--- config.mk ---
export PLATFORM = asap7
export DESIGN_NAME = hpu_vram_arbiter
export DESIGN_NICKNAME = d
export VERILOG_FILES = /design/src/rtl/hpu_pkg.sv /design/src/rtl/hpu_wr_fifo.sv /design/src/rtl/hpu_vram_arbiter.sv
export SDC_FILE = /design/constraint.sdc
export NUM_CORES = 1
export LEC_CHECK = 0
export BUFFER_PORTS_ARGS = -buffer_cell BUFx2_ASAP7_75t_R
export CAP_MARGIN = 20
export CORE_MARGIN = 1
export CORE_UTILIZATION = 41
export CORNER = BC
export DETAILED_ROUTE_END_ITERATION = 8
export HOLD_SLACK_MARGIN = 3.0
export PLACE_DENSITY = 0.68
export SYNTH_ARGS = -nofsm -noshare
export SYNTH_HDL_FRONTEND = slang
export SYNTH_SLANG_ARGS = --single-unit
--- constraint.sdc ---
# times in ps, capacitances in fF
create_clock -name clk -period 200 [get_ports clk]
set_clock_uncertainty 10 [all_clocks]
set_input_delay 10 -clock clk [delete_from_list [all_inputs] [get_ports clk]]
set_output_delay 10 -clock clk [all_outputs]
set_load 10 [all_outputs]
--- src/rtl/hpu_pkg.sv ---
// Shared HPU definitions: VRAM requester identifiers and the default memory port widths.
package hpu_pkg;

   localparam int HPU_ADDR_W = 16;
   localparam int HPU_DATA_W = 8;

   typedef enum logic [1:0] {
      REQ_TILE,
      REQ_SPR,
      REQ_HOST
   } hpu_req_e;

endpackage

--- src/rtl/hpu_wr_fifo.sv ---
// Synchronous FIFO that buffers host writes as {addr,data} words until the arbiter drains them.
// Push is ignored when full and pop is ignored when empty; there is no bypass from push to head.
module hpu_wr_fifo #(
   parameter int WIDTH = 24,
   parameter int DEPTH = 4
) (
   input  logic                   clk,
   input  logic                   reset,
   input  logic                   i_push,
   input  logic [WIDTH-1:0]       i_data,
   input  logic                   i_pop,
   output logic [WIDTH-1:0]       o_data,
   output logic                   o_full,
   output logic                   o_empty,
   output logic [$clog2(DEPTH):0] o_level
);

   localparam int PTR_W = $clog2(DEPTH);

   logic [WIDTH-1:0] r_mem [DEPTH];
   logic [PTR_W-1:0] r_wr_ptr;
   logic [PTR_W-1:0] r_rd_ptr;
   logic [PTR_W:0]   r_level;
   logic             w_push;
   logic             w_pop;

   assign w_push  = i_push && !o_full;
   assign w_pop   = i_pop && !o_empty;
   assign o_full  = (r_level == (PTR_W+1)'(DEPTH));
   assign o_empty = (r_level == '0);
   assign o_level = r_level;
   assign o_data  = r_mem[r_rd_ptr];

   // NOTE: state uses non-blocking assignments so every register samples pre-edge values.
   always_ff @(posedge clk or posedge reset) begin
      if (reset) begin
         r_wr_ptr <= '0;
         r_rd_ptr <= '0;
         r_level  <= '0;
      end else begin
         // Pointers wrap naturally because DEPTH is a power of two.
         if (w_push) r_wr_ptr <= r_wr_ptr + 1'b1;
         if (w_pop)  r_rd_ptr <= r_rd_ptr + 1'b1;
         case ({w_push, w_pop})
            2'b10:   r_level <= r_level + 1'b1;
            2'b01:   r_level <= r_level - 1'b1;
            default: r_level <= r_level;
         endcase
      end
   end

   // NOTE: storage is not reset; the pointers and level alone define which entries are valid.
   always_ff @(posedge clk) begin
      if (w_push) r_mem[r_wr_ptr] <= i_data;
   end

endmodule

--- src/rtl/hpu_vram_arbiter.sv ---
// Shares the HPU VRAM port: tile fetch has fixed priority, sprite reads and buffered host writes alternate.
// Define HPU_ARB_STATS_EN to add the spr_stall_cnt/host_stall_cnt saturating stall counters.
module hpu_vram_arbiter
   import hpu_pkg::*;
#(
   parameter int ADDR_W     = HPU_ADDR_W,
   parameter int DATA_W     = HPU_DATA_W,
   parameter int FIFO_DEPTH = 4
) (
   input  logic                        clk,
   input  logic                        reset,
   input  logic                        tile_req,
   input  logic [ADDR_W-1:0]           tile_addr,
   output logic                        tile_rvalid,
   input  logic                        spr_req,
   input  logic [ADDR_W-1:0]           spr_addr,
   output logic                        spr_gnt,
   output logic                        spr_rvalid,
   input  logic                        host_wr_valid,
   output logic                        host_wr_ready,
   input  logic [ADDR_W-1:0]           host_wr_addr,
   input  logic [DATA_W-1:0]           host_wr_data,
   output logic [ADDR_W-1:0]           mem_addr,
   output logic                        mem_we,
   output logic [DATA_W-1:0]           mem_wdata,
   input  logic [DATA_W-1:0]           mem_rdata,
   output logic [DATA_W-1:0]           rdata,
   output logic [$clog2(FIFO_DEPTH):0] fifo_level
`ifdef HPU_ARB_STATS_EN
   ,
   output logic [15:0]                 spr_stall_cnt,
   output logic [15:0]                 host_stall_cnt
`endif
);

   logic [ADDR_W+DATA_W-1:0] w_fifo_head;
   logic [ADDR_W-1:0]        w_fifo_addr;
   logic [DATA_W-1:0]        w_fifo_data;
   logic                     w_fifo_full;
   logic                     w_fifo_empty;
   logic                     w_host_pend;
   logic                     w_issue;
   logic                     w_rr_update;
   hpu_req_e                 w_sel;
   logic                     w_tile_win;
   logic                     w_spr_win;
   logic                     w_host_win;
   hpu_req_e                 r_rr_last;
   logic                     r_rd_tile;
   logic                     r_rd_spr;

   assign host_wr_ready = !w_fifo_full;
   assign w_host_pend   = !w_fifo_empty;
   assign {w_fifo_addr, w_fifo_data} = w_fifo_head;

   hpu_wr_fifo #(
      .WIDTH (ADDR_W + DATA_W),
      .DEPTH (FIFO_DEPTH)
   ) u_wr_fifo (
      .clk     (clk),
      .reset   (reset),
      .i_push  (host_wr_valid && host_wr_ready),
      .i_data  ({host_wr_addr, host_wr_data}),
      .i_pop   (w_host_win),
      .o_data  (w_fifo_head),
      .o_full  (w_fifo_full),
      .o_empty (w_fifo_empty),
      .o_level (fifo_level)
   );

   // NOTE: every signal driven here gets a default first, so no path can infer a latch.
   always_comb begin
      w_issue     = 1'b0;
      w_rr_update = 1'b0;
      w_sel       = REQ_TILE;
      // Grants are suppressed while reset is held so no pop or gnt escapes during reset.
      if (!reset) begin
         if (tile_req) begin
            w_issue = 1'b1;
            w_sel   = REQ_TILE;
         end else if (spr_req && w_host_pend) begin
            w_issue     = 1'b1;
            w_rr_update = 1'b1;
            w_sel       = (r_rr_last == REQ_SPR) ? REQ_HOST : REQ_SPR;
         end else if (spr_req) begin
            w_issue = 1'b1;
            w_sel   = REQ_SPR;
         end else if (w_host_pend) begin
            w_issue = 1'b1;
            w_sel   = REQ_HOST;
         end
      end
   end

   assign w_tile_win = w_issue && (w_sel == REQ_TILE);
   assign w_spr_win  = w_issue && (w_sel == REQ_SPR);
   assign w_host_win = w_issue && (w_sel == REQ_HOST);
   assign spr_gnt    = w_spr_win;

   // Read tags travel one stage behind the command so they line up with the registered rdata.
   always_ff @(posedge clk or posedge reset) begin
      if (reset) begin
         r_rr_last   <= REQ_HOST;
         mem_addr    <= '0;
         mem_we      <= 1'b0;
         mem_wdata   <= '0;
         r_rd_tile   <= 1'b0;
         r_rd_spr    <= 1'b0;
         rdata       <= '0;
         tile_rvalid <= 1'b0;
         spr_rvalid  <= 1'b0;
      end else begin
         if (w_rr_update) r_rr_last <= w_sel;
         mem_we      <= w_host_win;
         r_rd_tile   <= w_tile_win;
         r_rd_spr    <= w_spr_win;
         rdata       <= mem_rdata;
         tile_rvalid <= r_rd_tile;
         spr_rvalid  <= r_rd_spr;
         if (w_issue) begin
            case (w_sel)
               REQ_TILE: mem_addr <= tile_addr;
               REQ_SPR:  mem_addr <= spr_addr;
               default: begin
                  mem_addr  <= w_fifo_addr;
                  mem_wdata <= w_fifo_data;
               end
            endcase
         end
      end
   end

`ifdef HPU_ARB_STATS_EN
   always_ff @(posedge clk or posedge reset) begin
      if (reset) begin
         spr_stall_cnt  <= '0;
         host_stall_cnt <= '0;
      end else begin
         if (spr_req && !w_spr_win && spr_stall_cnt != 16'hFFFF)
            spr_stall_cnt <= spr_stall_cnt + 16'd1;
         if (w_host_pend && !w_host_win && host_stall_cnt != 16'hFFFF)
            host_stall_cnt <= host_stall_cnt + 16'd1;
      end
   end
`endif

endmodule
* Word level (Yosys, flattened, before mapping)
Memory sizes are Yosys's and may differ from the RTL's.
Index checks and enable logic that the tools add are counted.
** Operators by class
- $add $sub $neg :: 4
- $mul :: 0
- Divide/modulo/power cells :: 0
- $lt $le $gt $ge :: 0
- Equality and inequality tests :: 6
- Shift operators :: 0
- Muxes and demuxes :: 18
- Bitwise logic cells :: 1
- Reduce and logical (&&, ||, !) cells :: 14
** Operator list (number)
- $pmux 16 s2 :: 1
- $mux 2 :: 6
- $mux 1 :: 10
- $logic_and 1x1->1 :: 7
- $eq 2x1->1 const B :: 3
- $pmux 3 s2 :: 1
- $add 2x1->2 const B :: 2
- $eq 2x2->1 const B :: 2
- $add 3x1->3 const B :: 1
- $eq 3x3->1 const B :: 1
- $logic_not 3->1 :: 1
- $sub 3x1->3 const B :: 1
- $logic_not 1->1 :: 2
- $logic_not 2->1 :: 1
- $reduce_and 2->1 :: 1
- $reduce_bool 2->1 :: 1
- $reduce_or 2->1 :: 1
- $not 1->1 :: 1
** Word-level totals
- Bits in registers :: 46
- Bits in latches :: 0
- Memory bits (writable) :: 96
- ROM bits :: 0
- Input port bits :: 69
- Output and inout port bits :: 40
- Logic and storage cells :: 56
- Memories :: 1
** Memories
- u_wr_fifo.r_mem :: words 4, bits a word 24, read ports 1, clocked after memory_dff 0, wr ports 1, line hpu_wr_fifo.sv:20 : logic [WIDTH-1:0] r_mem [DEPTH];

* Longest topological paths before layout
Gate-level depths: netlist of the first run.
- Depth after elaboration :: 11
- Depth in mapped cells :: 7
- Gate-level depth less buffers :: 6

* Cells and area by module
From an unflattened synthesis of the first run, not the netlist that was laid out.
** Second synthesis, totals
- Cells, all modules :: 750
- Area total of the unflattened synthesis :: 99.027 sq um
** Modules (own cells, without submodules)
- hpu_wr_fifo :: times used 1, cells each 542, area an instance 69.780 sq um, seq. area each 30.647 sq um
- hpu_vram_arbiter :: times used 1, cells each 208, area an instance 29.247 sq um, seq. area each 14.784 sq um

* Worst setup path before layout of the first run
No wires, ideal clock.
- Path kind :: register to register
- Start point :: register u_wr_fifo.r_level[2] (netlist: u_wr_fifo.o_level[2])
- End point :: register mem_addr[4]
- Library setup time :: 14.7 ps
- Data arrival time :: 189.4 ps
- Required time :: 175.3 ps
- Slack :: -14.1 ps
- Stages on the path, launching flop included :: 7
- Buffers on the path :: 1
- Period minus slack after synthesis :: 214.1 ps
- Cell sequence :: DFFASRHQNx1 > AND3x4 > OR3x1 > AND4x2 > BUFx6f > AO222x2 > OA21x2
** On the way
- Word-level cells in the longest chain between the ends :: 8
- Elaborated cells on any way between the ends :: 16
- Classes of those cells :: eq/ne: 1; mux: 11; reduce/logical: 4
** Ends and longest elaborated chain
- from (decl) :: line hpu_wr_fifo.sv:23 : logic [PTR_W:0] r_level;
- from (signal assigned) :: line hpu_wr_fifo.sv:45 : 2'b10: r_level <= r_level + 1'b1;
- from (signal assigned) :: line hpu_wr_fifo.sv:46 : 2'b01: r_level <= r_level - 1'b1;
- from (signal assigned) :: line hpu_wr_fifo.sv:47 : default: r_level <= r_level;
- $logic_not 3->1 (*) :: line hpu_wr_fifo.sv:30 : assign o_empty = (r_level == '0);
- $mux 2 / $logic_not 1->1 (equally long branches) :: line hpu_vram_arbiter.sv:88, hpu_vram_arbiter.sv:53
- $mux 2 / $logic_and 1x1->1 (equally long branches) :: line hpu_vram_arbiter.sv:85, hpu_vram_arbiter.sv:81
- $mux 2 :: line hpu_vram_arbiter.sv:81 : end else if (spr_req && w_host_pend) begin
- $mux 2 :: line hpu_vram_arbiter.sv:78 : if (tile_req) begin
- $mux 2 :: line hpu_vram_arbiter.sv:77 : if (!reset) begin
- $eq 2x1->1 / $logic_not 2->1 (equally long branches) :: line hpu_vram_arbiter.sv:121 : case (w_sel)
- $pmux 16 s2 :: line hpu_vram_arbiter.sv:121
- to (signal assigned) :: line hpu_vram_arbiter.sv:122 : REQ_TILE: mem_addr <= tile_addr;
- to (signal assigned) :: line hpu_vram_arbiter.sv:123 : REQ_SPR: mem_addr <= spr_addr;
- to (signal assigned) :: line hpu_vram_arbiter.sv:125 : mem_addr <= w_fifo_addr;
- to (decl) :: line hpu_vram_arbiter.sv:23 : output logic [ADDR_W-1:0] mem_addr,
Every way passes the cells marked *; elsewhere a longest branch is shown, timed or not.
A chain may end at the register's enable or synchronous reset.

* Worst setup path after layout of the first run
- Start point :: register u_wr_fifo.r_level[0] (netlist: u_wr_fifo.o_level[0])
- End point :: output port spr_gnt
** On the way
- Word-level cells in the longest chain between the ends :: 8
- Elaborated cells on any way between the ends :: 15
- Classes of those cells :: eq/ne: 1; mux: 10; reduce/logical: 4
** Ends and longest elaborated chain
- $logic_not 3->1 (*) :: line hpu_wr_fifo.sv:30
- $mux 2 / $logic_not 1->1 (equally long branches) :: line hpu_vram_arbiter.sv:88, hpu_vram_arbiter.sv:53
- $mux 2 / $logic_and 1x1->1 (equally long branches) :: line hpu_vram_arbiter.sv:85, hpu_vram_arbiter.sv:81
- $mux 2 :: line hpu_vram_arbiter.sv:81
- $mux 2 :: line hpu_vram_arbiter.sv:78
- $mux 2 :: line hpu_vram_arbiter.sv:77
- $eq 2x1->1 :: line hpu_vram_arbiter.sv:96 : assign w_spr_win = w_issue && (w_sel == REQ_SPR);
- $logic_and 1x1->1 (*) :: line hpu_vram_arbiter.sv:96
- to (decl) :: line hpu_vram_arbiter.sv:17 : output logic spr_gnt,
Marks and branches as above.

==> impl_metrics.csv, run 1 <==
group,metric,value,unit
die,fp.dieH,17.0,um
logic_synthesis,synth_compound_area_share,23.6,%
clock_tree,numCtsBuffers,17,
sta,setup_slack,-8.11,ps
global_routing,grt_use_total,8.13,%
critical_path,crit_type,"flip-flop to primary output",
place,io_buffers,108,
global_routing,grt_pass1_wl,3040,um
clock_tree,htree_num_levels,4,
run_status,violations,"negative setup slack",
logic_synthesis,synth-seq-area-share,49.3,%
die,fp.dieW,17.0,um
clock_tree,clock-sinks,142,
critical_path,required,180,ps
critical_path,cp_data_arrival_time,188,ps
power_and_ir_drop,ir_drop,13.5,mV
drt,via_per_inst,6.10,
critical_path,worst-path-max-fanout,2,
logic_synthesis,avgSynthCellArea,0.137,sq um
die,rows,55,
logic_synthesis,synth_warnings,1,
finish,seqCellArea,45.4,sq um
sta,setup_viol,1,
sta,post-route-period-util,104,%
place,hpwl,1250,um
logic_synthesis,synthDistinctLibCells,29,
clock_tree,cts_buffer_depth,2,
critical_path,rr_worst_depth,6,
sta,slew_headroom,64.7,%
logic_synthesis,ys_ff_latch,142,
finish,diodes,0,
clock_tree,cts.clk_slew.worst_paths,12,ps
hold_path,hold_class,"primary input to flip-flop",
global_routing,grt-ovfl-total,0,
critical_path,cp-end-kind,"primary output",
power_and_ir_drop,p_total,6.38,mW
power_and_ir_drop,p_per_area,47900,mW/mm^2
place,gp_congestion,0.544,
run,maxCapViolCount,0,
sta,tightestPinTransition,113,ps
die,num_io_pins,109,
logic_synthesis,synth-xor-area-share,1.22,%
logic_synthesis,synthAdderAreaFrac,0,%
drt,wl_m3,1060,um
sta,slew_violations,0,
power_and_ir_drop,leakagePower,75.5,nW
clock_tree,cts_tree,"built",
finish,area_growth_syn_to_layout,44.4,%
logic_synthesis,synth_comb_area_leader,"compound AO/OA/AOI/OAI gates",
logic_synthesis,yosys.area_share.simple,18.3,%
critical_path,start_kind,"flip-flop",
global_routing,grt_start_max_net_pins,50,
drt,wl_per_cell,1.70,um
drt,drt-initial-drc-count,159,
sta,fmax,4810,MHz
finish,fill_cells,1152,
sta,fin_crit,208,ps
global_routing,grt_pass1_vias,6705,
run_status,outcome,"finished, violations left",
drt,ant_nets,0,
clock_tree,clkLatencyLatePin,62,ps
drt,routed-wl-m4,176,um
drt,remaining_drc_errors,0,
drt,drtPass1Iterations,4,
clock_tree,root_buffer,"BUFx4",
finish,multi_input_area,39.9,sq um
finish,layout.nets,1192,
finish,drive_gt1_share,50.7,%
drt,wirelength,2120,um
die,core-area,222,sq um
sta,hold_viol,0,
sta,rsz0062_at_grt,"true",
die,die_area,289,sq um
hold_path,min_delay_path_depth,6,
logic_synthesis,syn_inst,672,
die,initial_utilization,41.5,%
drt,wirelength_m2,778,um
logic_synthesis,synth_area,92.2,sq um
drt,vias,7599,
finish,final_util,60.0,%
-- report_power, final --
part	total [mW]	switching [mW]	internal (mW)
Combinational	2.94	1.44	1.49
Sequential	2.26	0.361	1.90
Clock	1.18	0.437	0.741
Total	6.38	2.24	4.13
-- state kept, by name, indices dropped and copies added (netlist names) --
| register | flops |
|---|---|
| u_wr_fifo.r_rd_ptr | 2 |
| mem_we | 1 |
| u_wr_fifo.r_wr_ptr | 2 |
| rdata | 8 |
| u_wr_fifo.r_mem | 96 |
| mem_addr | 16 |
| r_rd_spr | 1 |
| r_rd_tile | 1 |
| spr_rvalid | 1 |
| r_rr_last | 2 |
| mem_wdata | 8 |
| u_wr_fifo.o_level | 3 |
| tile_rvalid | 1 |
-- layer usage --
metal | vias to the layer above | global-route usage [%] | part of all wire [%]
M7 | - | 0 | 0.33
M6 | 4 | 0 | 0.047
M5 | 4 | 3.28 | 4.5
M4 | 97 | 1.80 | 8.3
M3 | 406 | 16.7 | 50
M2 | 4016 | 18.0 | 37
M1 | 3072 | - | -
-- stage by stage --
stage	hold slack, ps	std cells	setup WS (ps)	cell area [sq um]	TNS [ps]
after floorplan	-9.97	717	-10.7	94.5	-94.6
after global placement	1.05	925	-1.36	106	-1.36
after detailed placement	1.13	925	-2.22	106	-2.22
after CTS	-41.1	1157	-9.12	126	-9.90
after global routing	3.44	1245	-15.0	133	-47.7
final	5.92	1245	-8.11	133	-8.11
-- layout by cell type (no fill, tap or decap), types with 5 or more instances in the layout --
cell / instances
BUFx2: 384
AO21x1: 113
NOR2x1: 97
DFFHQNx1: 96
INVx1: 78
NAND2x1: 49
DFFASRHQNx1: 46
TIEHIx1: 46
OA211x2: 32
OA21x2: 26
BUFx3: 21
OAI21x1: 19
BUFx6f: 19
OR2x2: 18
BUFx10: 18
AO222x2: 16
OR3x1: 9
XNOR2x2: 7
INVx3: 5
-- synth_stat cells, drive strengths merged --
| cell | number | area (sq um) |
|---|---|---|
| AND2 | 2 | 0.175 |
| AND3 | 8 | 0.816 |
| AND4 | 1 | 0.117 |
| AO21 | 114 | 9.97 |
| AO22 | 1 | 0.131 |
| AO222 | 16 | 2.80 |
| AO32 | 1 | 0.117 |
| AOI21 | 1 | 0.117 |
| BUF | 42 | 3.44 |
| DFFASRHQN | 46 | 17.4 |
| DFFHQN | 96 | 28.0 |
| INV | 81 | 3.59 |
| NAND2 | 51 | 4.46 |
| NOR2 | 98 | 8.63 |
| NOR3 | 1 | 0.160 |
| OA21 | 26 | 2.65 |
| OA211 | 32 | 3.73 |
| OAI21 | 19 | 2.22 |
| OR2 | 18 | 1.57 |
| OR3 | 10 | 0.919 |
| TIEHI | 1 | 0.0437 |
| XNOR2 | 7 | 1.12 |
-- cell families (layout without fill, tap and decap cells) --
family                 after synthesis  after routing
XOR/XNOR                             7              7
other                                1             46
AO/OA/AOI/OAI                      210            210
flip-flops                         142            142
AND/OR/NAND/NOR                    189            189
buffers and inverters              123            541
-- layout make-up --
class / count / share of cell area (%)
clock buffers: 24 / 3.85
tie cells: 46 / 1.51
flip-flops and latches: 142 / 34.1
multi-input cells: 406 / 30.0
repair inverters: 1 / 0.0438
inverters: 81 / 2.70
well taps: 110 / 2.41
repair buffers: 428 / 25.0
clock inverters: 7 / 0.416
-- worst max-delay path, stage by stage, from the launching register on --
cell and delay, ps:
DFFASRHQNx1 45, AND3x4 22, OR3x1 11, AND4x2 28, BUFx6f 18
-- worst paths after layout --
kind	from	endpoint	slack, ps
worst max-delay path	u_wr_fifo.o_level[0]	spr_gnt	-8
worst min-delay path	host_wr_addr[1]	u_wr_fifo.r_mem[0][9]	6
worst max register to register	u_wr_fifo.o_level[0]	mem_addr[10]	0.2
worst min register to register	r_rd_spr	spr_rvalid	21
max in group asynchronous	reset	r_rr_last[1]	115
min in group asynchronous	reset	mem_addr[2]	11
-- repair_timing --
action,CTS,global route
gates cloned,0,4
setup buffers,6,1
resized for setup,12,17
endpoints found under the setup margin,15,75
hold buffers,195,83
hold endpoints to repair,177,21
pin swaps,2,1
No activity file was read; power rests on OpenSTA's default activity.
==> inputs of run 2 (changes only) <==
--- a/config.mk
+++ b/config.mk
@@ -10,9 +10,12 @@
 export CORE_MARGIN = 1
 export CORE_UTILIZATION = 41
 export CORNER = BC
+export CTS_CLUSTER_DIAMETER = 15
 export DETAILED_ROUTE_END_ITERATION = 8
 export HOLD_SLACK_MARGIN = 3.0
 export PLACE_DENSITY = 0.68
+export RECOVER_POWER = 25
+export REMOVE_ABC_BUFFERS = 1
 export SYNTH_ARGS = -nofsm -noshare
 export SYNTH_HDL_FRONTEND = slang
 export SYNTH_SLANG_ARGS = --single-unit
==> run 2 against run 1 <==
Effect of this change: the run still ends with negative setup slack unresolved; flip-flop and latch count did not move; non-clock buffer count rose by 43; global-route usage rose by 0.65 points; clock power fell by 5%; critical path depth rose by 1; count of clock-buffer cells in the layout fell by 2; sequential share of layout area fell by 2.3 points; power rose by 6.3%; highest routed layer is now M5.
==> impl_metrics.csv, run 2 (same netlist as run 1, synthesis figures left out) <==
group,metric,value,unit
run_status,outcome,"finished, violations left",
run_status,violations,"negative setup slack",
power_and_ir_drop,p_total,6.78,mW
drt,ant_nets,0,
clock_tree,cts_buffer_depth,2,
finish,top_register,"u_wr_fifo.r_mem",
power_and_ir_drop,p_per_area,47500,mW/mm^2
sta,slew_violations,0,
finish,largestRegisters,"u_wr_fifo.r_mem: 96 flops, mem_addr: 16 flops",
die,die_area,289,sq um
power_and_ir_drop,ir_drop,15.4,mV
sta,rsz0062_at_grt,"true",
clock_tree,cts_tree,"built",
sta,setup_slack,-18.7,ps
finish,largest_reg_flops,96,
critical_path,crit_type,"flip-flop to primary output",
clock_tree,clkLatencyLatePin,62,ps
finish,layout_commonest_cell,"BUFx2",
sta,tightestPinTransition,150,ps
drt,remaining_drc_errors,0,
clock_tree,cts.clk_slew.worst_paths,12,ps
power_and_ir_drop,leakagePower,86.0,nW
place,placed_cell_area,106,sq um
finish,diodes,0,
sta,fin_crit,219,ps
critical_path,slowest_stage,"DFFASRHQNx1",
global_routing,grt_use_total,8.78,%
finish,drive_gt1_share,55.6,%
hold_path,hold_path_end,"u_wr_fifo.r_mem[0][11]",
hold_path,min_delay_path_depth,6,
global_routing,grt-ovfl-total,0,
global_routing,grt_pass1_vias,6953,
die,fp.dieW,17.0,um
finish,final_cell_mix,"BUFx2, AO21x1, DFFHQNx1, INVx1, NOR2x1",
clock_tree,numCtsBuffers,17,
critical_path,cp_data_arrival_time,199,ps
global_routing,grt_pass1_wl,3250,um
sta,setup_viol,113,
sta,post-route-period-util,109,%
critical_path,regToRegSetupSlack,-14,ps
critical_path,critPathBufInv,2,
finish,finalInstanceArea,143,sq um
sta,slew_headroom,53.2,%
drt,vias,8114,
clock_tree,root_buffer,"BUFx4",
die,core-area,222,sq um
drt,via_per_inst,6.29,
critical_path,cp-end-kind,"primary output",
drt,wl_per_cell,1.93,um
finish,area_growth_syn_to_layout,54.7,%
critical_path,crit_family,"simple AND/OR/NAND/NOR gates",
critical_path,worst-path-max-fanout,2,
die,num_io_pins,109,
die,initial_utilization,41.5,%
place,io_buffers,108,
global_routing,grt_start_max_net_pins,50,
place,gp_congestion,0.543,
clock_tree,clock-sinks,142,
sta,hold_viol,0,
drt,drt-initial-drc-count,132,
hold_path,hold_class,"primary input to flip-flop",
critical_path,start_kind,"flip-flop",
critical_path,rr_worst_depth,8,
critical_path,path_cells,"AND3x4 > OR3x1 > AND4x2 > BUFx6f > BUFx12f",
place,hpwl,1270,um
die,rows,55,
drt,drtPass1Iterations,3,
clock_tree,htree_num_levels,4,
sta,fmax,4570,MHz
drt,wirelength,2490,um
critical_path,max_stage_delay,45,ps
critical_path,rr_endpoint,"mem_addr[11]",
hold_path,hp-start,"host_wr_addr[3]",
run,maxCapViolCount,0,
critical_path,r2r-start,"u_wr_fifo.o_level[1]",
critical_path,required,180,ps
finish,layout.nets,1236,
die,fp.dieH,17.0,um
[run 2: what timing repair did]
action                     in CTS  in global routing
hold endpoints to repair      177                 21
setup buffers                  10                 12
pin swaps                       5                 25
hold buffers                  198                 90
setup endpoints to repair     115                115
cloned                          4                 20
gates resized for setup        36                108
[run 2: final cells by class]
type / instances / area (sq um)
tie: 46 / 2.01
timing repair buffer: 471 / 40.5
timing repair inverter: 2 / 0.160
inverter: 81 / 3.62
tap: 110 / 3.21
clock inverter: 10 / 0.904
fill: 1023 / 79.4
multi-input combinational: 406 / 42.4
sequential: 142 / 45.4
clock buffer: 22 / 4.46
[run 2: power by group]
group,total (mW),internal (mW),leakage (nW),switching (mW)
registers,2.32,1.90,20.4,0.422
logic,3.33,1.76,60.7,1.57
clock network,1.12,0.655,4.94,0.469
total,6.78,4.32,86.0,2.46
[run 2: how the worst max path moves through the flow]
| stage | from | to | slack [ps] | cells past startpoint |
|---|---|---|---|---|
| final | u_wr_fifo.o_level[0] | spr_gnt | -19 | 5 |
| after CTS | u_wr_fifo.o_level[1] | spr_gnt | -20 | 5 |
| after global placement | u_wr_fifo.o_level[0] | u_wr_fifo.r_mem[3][1] | -4 | 7 |
| after detailed placement | u_wr_fifo.o_level[0] | u_wr_fifo.r_mem[2][7] | -8 | 7 |
| after floorplan | u_wr_fifo.r_rd_ptr[0] | mem_wdata[1] | -128 | 4 |
| after global routing | u_wr_fifo.o_level[1] | spr_gnt | -25 | 5 |
[run 2: through the flow]
stage / util (%) / TNS (ps) / setup WS [ps] / std cells / hold slack, ps
6_report: 64.2 / -779 / -18.7 / 1290 / 4.93
3_5_place_dp: 47.5 / -300 / -7.66 / 925 / 1.14
4_1_cts: 57.7 / -63.8 / -19.6 / 1169 / -41.1
5_1_grt: 64.2 / -1136 / -24.7 / 1290 / 3.34
3_3_place_gp: 47.5 / -110 / -4.44 / 925 / 1.11
2_1_floorplan: - / -11722 / -128 / 675 / -9.97
[run 2: tightest hold or removal path: cells and delay by family]
family	cells	cell delay [ps]
buffers and inverters	5	62
AO/OA/AOI/OAI	1	16
[run 2: layer usage]
metal  global-route usage (%)  routed length, um  share of wire, %  vias up
M1                          -                  -                 -     3161
M4                       2.39                233               9.4       79
M5                       2.59                 73               2.9        0
M7                          0                  0                 0        -
M6                          0                  0                 0        0
M3                       17.8               1270                51      463
M2                       20.1                905                36     4411
==> inputs of run 3 (changes only) <==
--- a/config.mk
+++ b/config.mk
@@ -13,7 +13,7 @@
 export CTS_CLUSTER_DIAMETER = 15
 export DETAILED_ROUTE_END_ITERATION = 8
 export HOLD_SLACK_MARGIN = 3.0
-export PLACE_DENSITY = 0.68
+export PLACE_DENSITY = 0.65
 export RECOVER_POWER = 25
 export REMOVE_ABC_BUFFERS = 1
 export SYNTH_ARGS = -nofsm -noshare
==> constraint.sdc (replaced) <==
# times in ps, capacitances in fF
create_clock -name clk -period 270 [get_ports clk]
set_clock_uncertainty 10 [all_clocks]
set_input_delay 13.5 -clock clk [delete_from_list [all_inputs] [get_ports clk]]
set_output_delay 13.5 -clock clk [all_outputs]
set_load 10 [all_outputs]
==> run 3 against run 2 <==
Effect of this change: the flow now finishes without violations; critical path depth increased by 3; via count decreased by 11%; design area decreased by 11%; non-clock buffer count decreased by 83; power decreased by 33%; cell count decreased by 6.6%; critical endpoint is now mem_addr[2]; highest routed layer unchanged.
==> impl_metrics.csv, run 3 (same netlist as run 1, synthesis figures left out) <==
group,metric,value,unit
critical_path,cp_common_cell,"BUFx2",
drt,remaining_drc_errors,0,
drt,drtPass1Iterations,4,
clock_tree,numCtsBuffers,17,
place,hpwl,1160,um
critical_path,path_depth,8,
finish,largestRegisters,"u_wr_fifo.r_mem: 96 flops, mem_addr: 16 flops",
critical_path,rr_worst_depth,8,
clock_tree,htree_num_levels,4,
critical_path,r2r-start,"u_wr_fifo.o_level[2]",
critical_path,cp-end-kind,"flip-flop",
place,pre_cts_ws,48.6,ps
sta,slew_headroom,51.1,%
finish,final_cell_mix,"BUFx2, AO21x1, NOR2x1, DFFHQNx1, INVx1",
critical_path,crit_family,"buffers and inverters",
run,maxCapViolCount,0,
global_routing,grt_pass1_wl,3060,um
critical_path,worst-path-max-fanout,26,
die,num_io_pins,109,
finish,fin_cells,1205,
drt,vias,7223,
critical_path,crit_path_end,"mem_addr[2]",
run_status,outcome,"finished clean",
global_routing,grt_pass1_vias,6680,
finish,layout_commonest_cell,"BUFx2",
finish,largest_reg_flops,96,
global_routing,grt-ovfl-total,0,
place,dp_cells,909,
drt,wl_per_cell,1.60,um
finish,top_register,"u_wr_fifo.r_mem",
die,rows,55,
critical_path,max_stage_delay,58,ps
die,die_area,289,sq um
finish,layout.nets,1151,
sta,slew_violations,0,
sta,rsz0062_at_grt,"false",
hold_path,hold_class,"primary input to flip-flop",
sta,setup_slack,18.4,ps
critical_path,regToRegSetupSlack,18,ps
power_and_ir_drop,ir_drop,10.4,mV
critical_path,path_cells,"AND3x4 > NOR2x2 > NAND2x1 > INVx2 > AO222x2 > BUFx2 > OA21x2 > BUFx2",
drt,ant_nets,0,
sta,fin_setup_tns,0,ps
sta,post-route-period-util,93.2,%
place,gp_congestion,0.532,
clock_tree,cts_buffer_depth,2,
drt,via_per_inst,5.99,
drt,wirelength,1930,um
global_routing,grt_use_total,8.20,%
clock_tree,cts.clk_slew.worst_paths,12,ps
critical_path,slowest_stage,"DFFASRHQNx1",
critical_path,start_kind,"flip-flop",
finish,area_growth_syn_to_layout,38.3,%
finish,final_util,57.4,%
global_routing,grt_start_max_net_pins,49,
clock_tree,cts_resized,0,
clock_tree,cts_tree,"built",
critical_path,cp-startpoint,"u_wr_fifo.o_level[2]",
drt,drt-initial-drc-count,130,
sta,tightestPinTransition,156,ps
die,initial_utilization,41.5,%
die,core-area,222,sq um
sta,setup_viol,0,
clock_tree,clkLatencyLatePin,61,ps
sta,hold_viol,0,
finish,diodes,0,
finish,finalInstanceArea,128,sq um
critical_path,critPathBufInv,3,
die,fp.dieH,17.0,um
sta,holdWs,4.94,ps
critical_path,required,316,ps
die,fp.dieW,17.0,um
finish,drive_gt1_share,48.1,%
power_and_ir_drop,p_total,4.56,mW
critical_path,cp_data_arrival_time,297,ps
sta,fin_crit,252,ps
critical_path,crit_type,"flip-flop to flip-flop",
place,placed_cell_area,103,sq um
critical_path,rr_endpoint,"mem_addr[2]",
clock_tree,clock-sinks,142,
sta,fmax,3970,MHz
power_and_ir_drop,leakagePower,70.0,nW
clock_tree,root_buffer,"BUFx4",
place,io_buffers,108,
power_and_ir_drop,p_per_area,35800,mW/mm^2
-- run 3: cell types whose count changed in the layout (fill, tap and decap cells not counted), sizes merged --
cell	before	now
BUF	493	416
INV	93	85
-- run 3: power by group --
part / internal, mW / switching (mW) / leakage (nW)
logic: 1.07 / 1.02 / 45.0
registers: 1.41 / 0.279 / 20.4
clock network: 0.476 / 0.308 / 4.53
total: 2.96 / 1.61 / 70.0
-- run 3: worst reg2reg max path, stage delays in order, from the launching register on --
cell and delay, ps:
DFFASRHQNx1 58, AND3x4 31, NOR2x2 10, NAND2x1 13
INVx2 33, AO222x2 50, BUFx2 14, OA21x2 16
BUFx2 13
-- run 3: area by class of cell --
| type | instances | area [sq um] |
|---|---|---|
| clock buffer | 28 | 4.74 |
| clock inverter | 4 | 0.306 |
| fill | 1269 | 94.6 |
| inverter | 81 | 3.57 |
| multi-input combinational | 406 | 39.7 |
| sequential | 142 | 45.4 |
| tap | 110 | 3.21 |
| tie | 46 | 2.01 |
| timing repair buffer | 388 | 28.6 |
-- run 3: how the worst min path moves through the flow --
stage	endpoint	cells after the start	start	slack (ps)
6_report	u_wr_fifo.r_wr_ptr[0]	5	host_wr_valid	5
5_1_grt	u_wr_fifo.r_mem[0][16]	6	host_wr_addr[8]	5
4_1_cts	rdata[0]	3	mem_rdata[0]	-37
3_5_place_dp	rdata[1]	1	mem_rdata[1]	5
3_3_place_gp	rdata[3]	1	mem_rdata[3]	5
2_1_floorplan	rdata[0]	0	mem_rdata[0]	-6
-- run 3: per-layer routing --
metal	part of all wire (%)	wire length, um	vias to the layer above	GRT usage, %
M1	-	-	2991	-
M2	40	764	3857	19.0
M3	49	941	307	16.1
M4	8.3	159	68	2.79
M5	3.2	61	0	2.24
M6	0	0	0	0
M7	0	0	-	0
-- run 3: repair_timing --
| item | in CTS | in global routing |
|---|---|---|
| setup endpoints to repair | 1 | 0 |
| endpoints found under the hold margin | 177 | 79 |
| setup buffers | 1 | 0 |
| hold buffers | 190 | 73 |
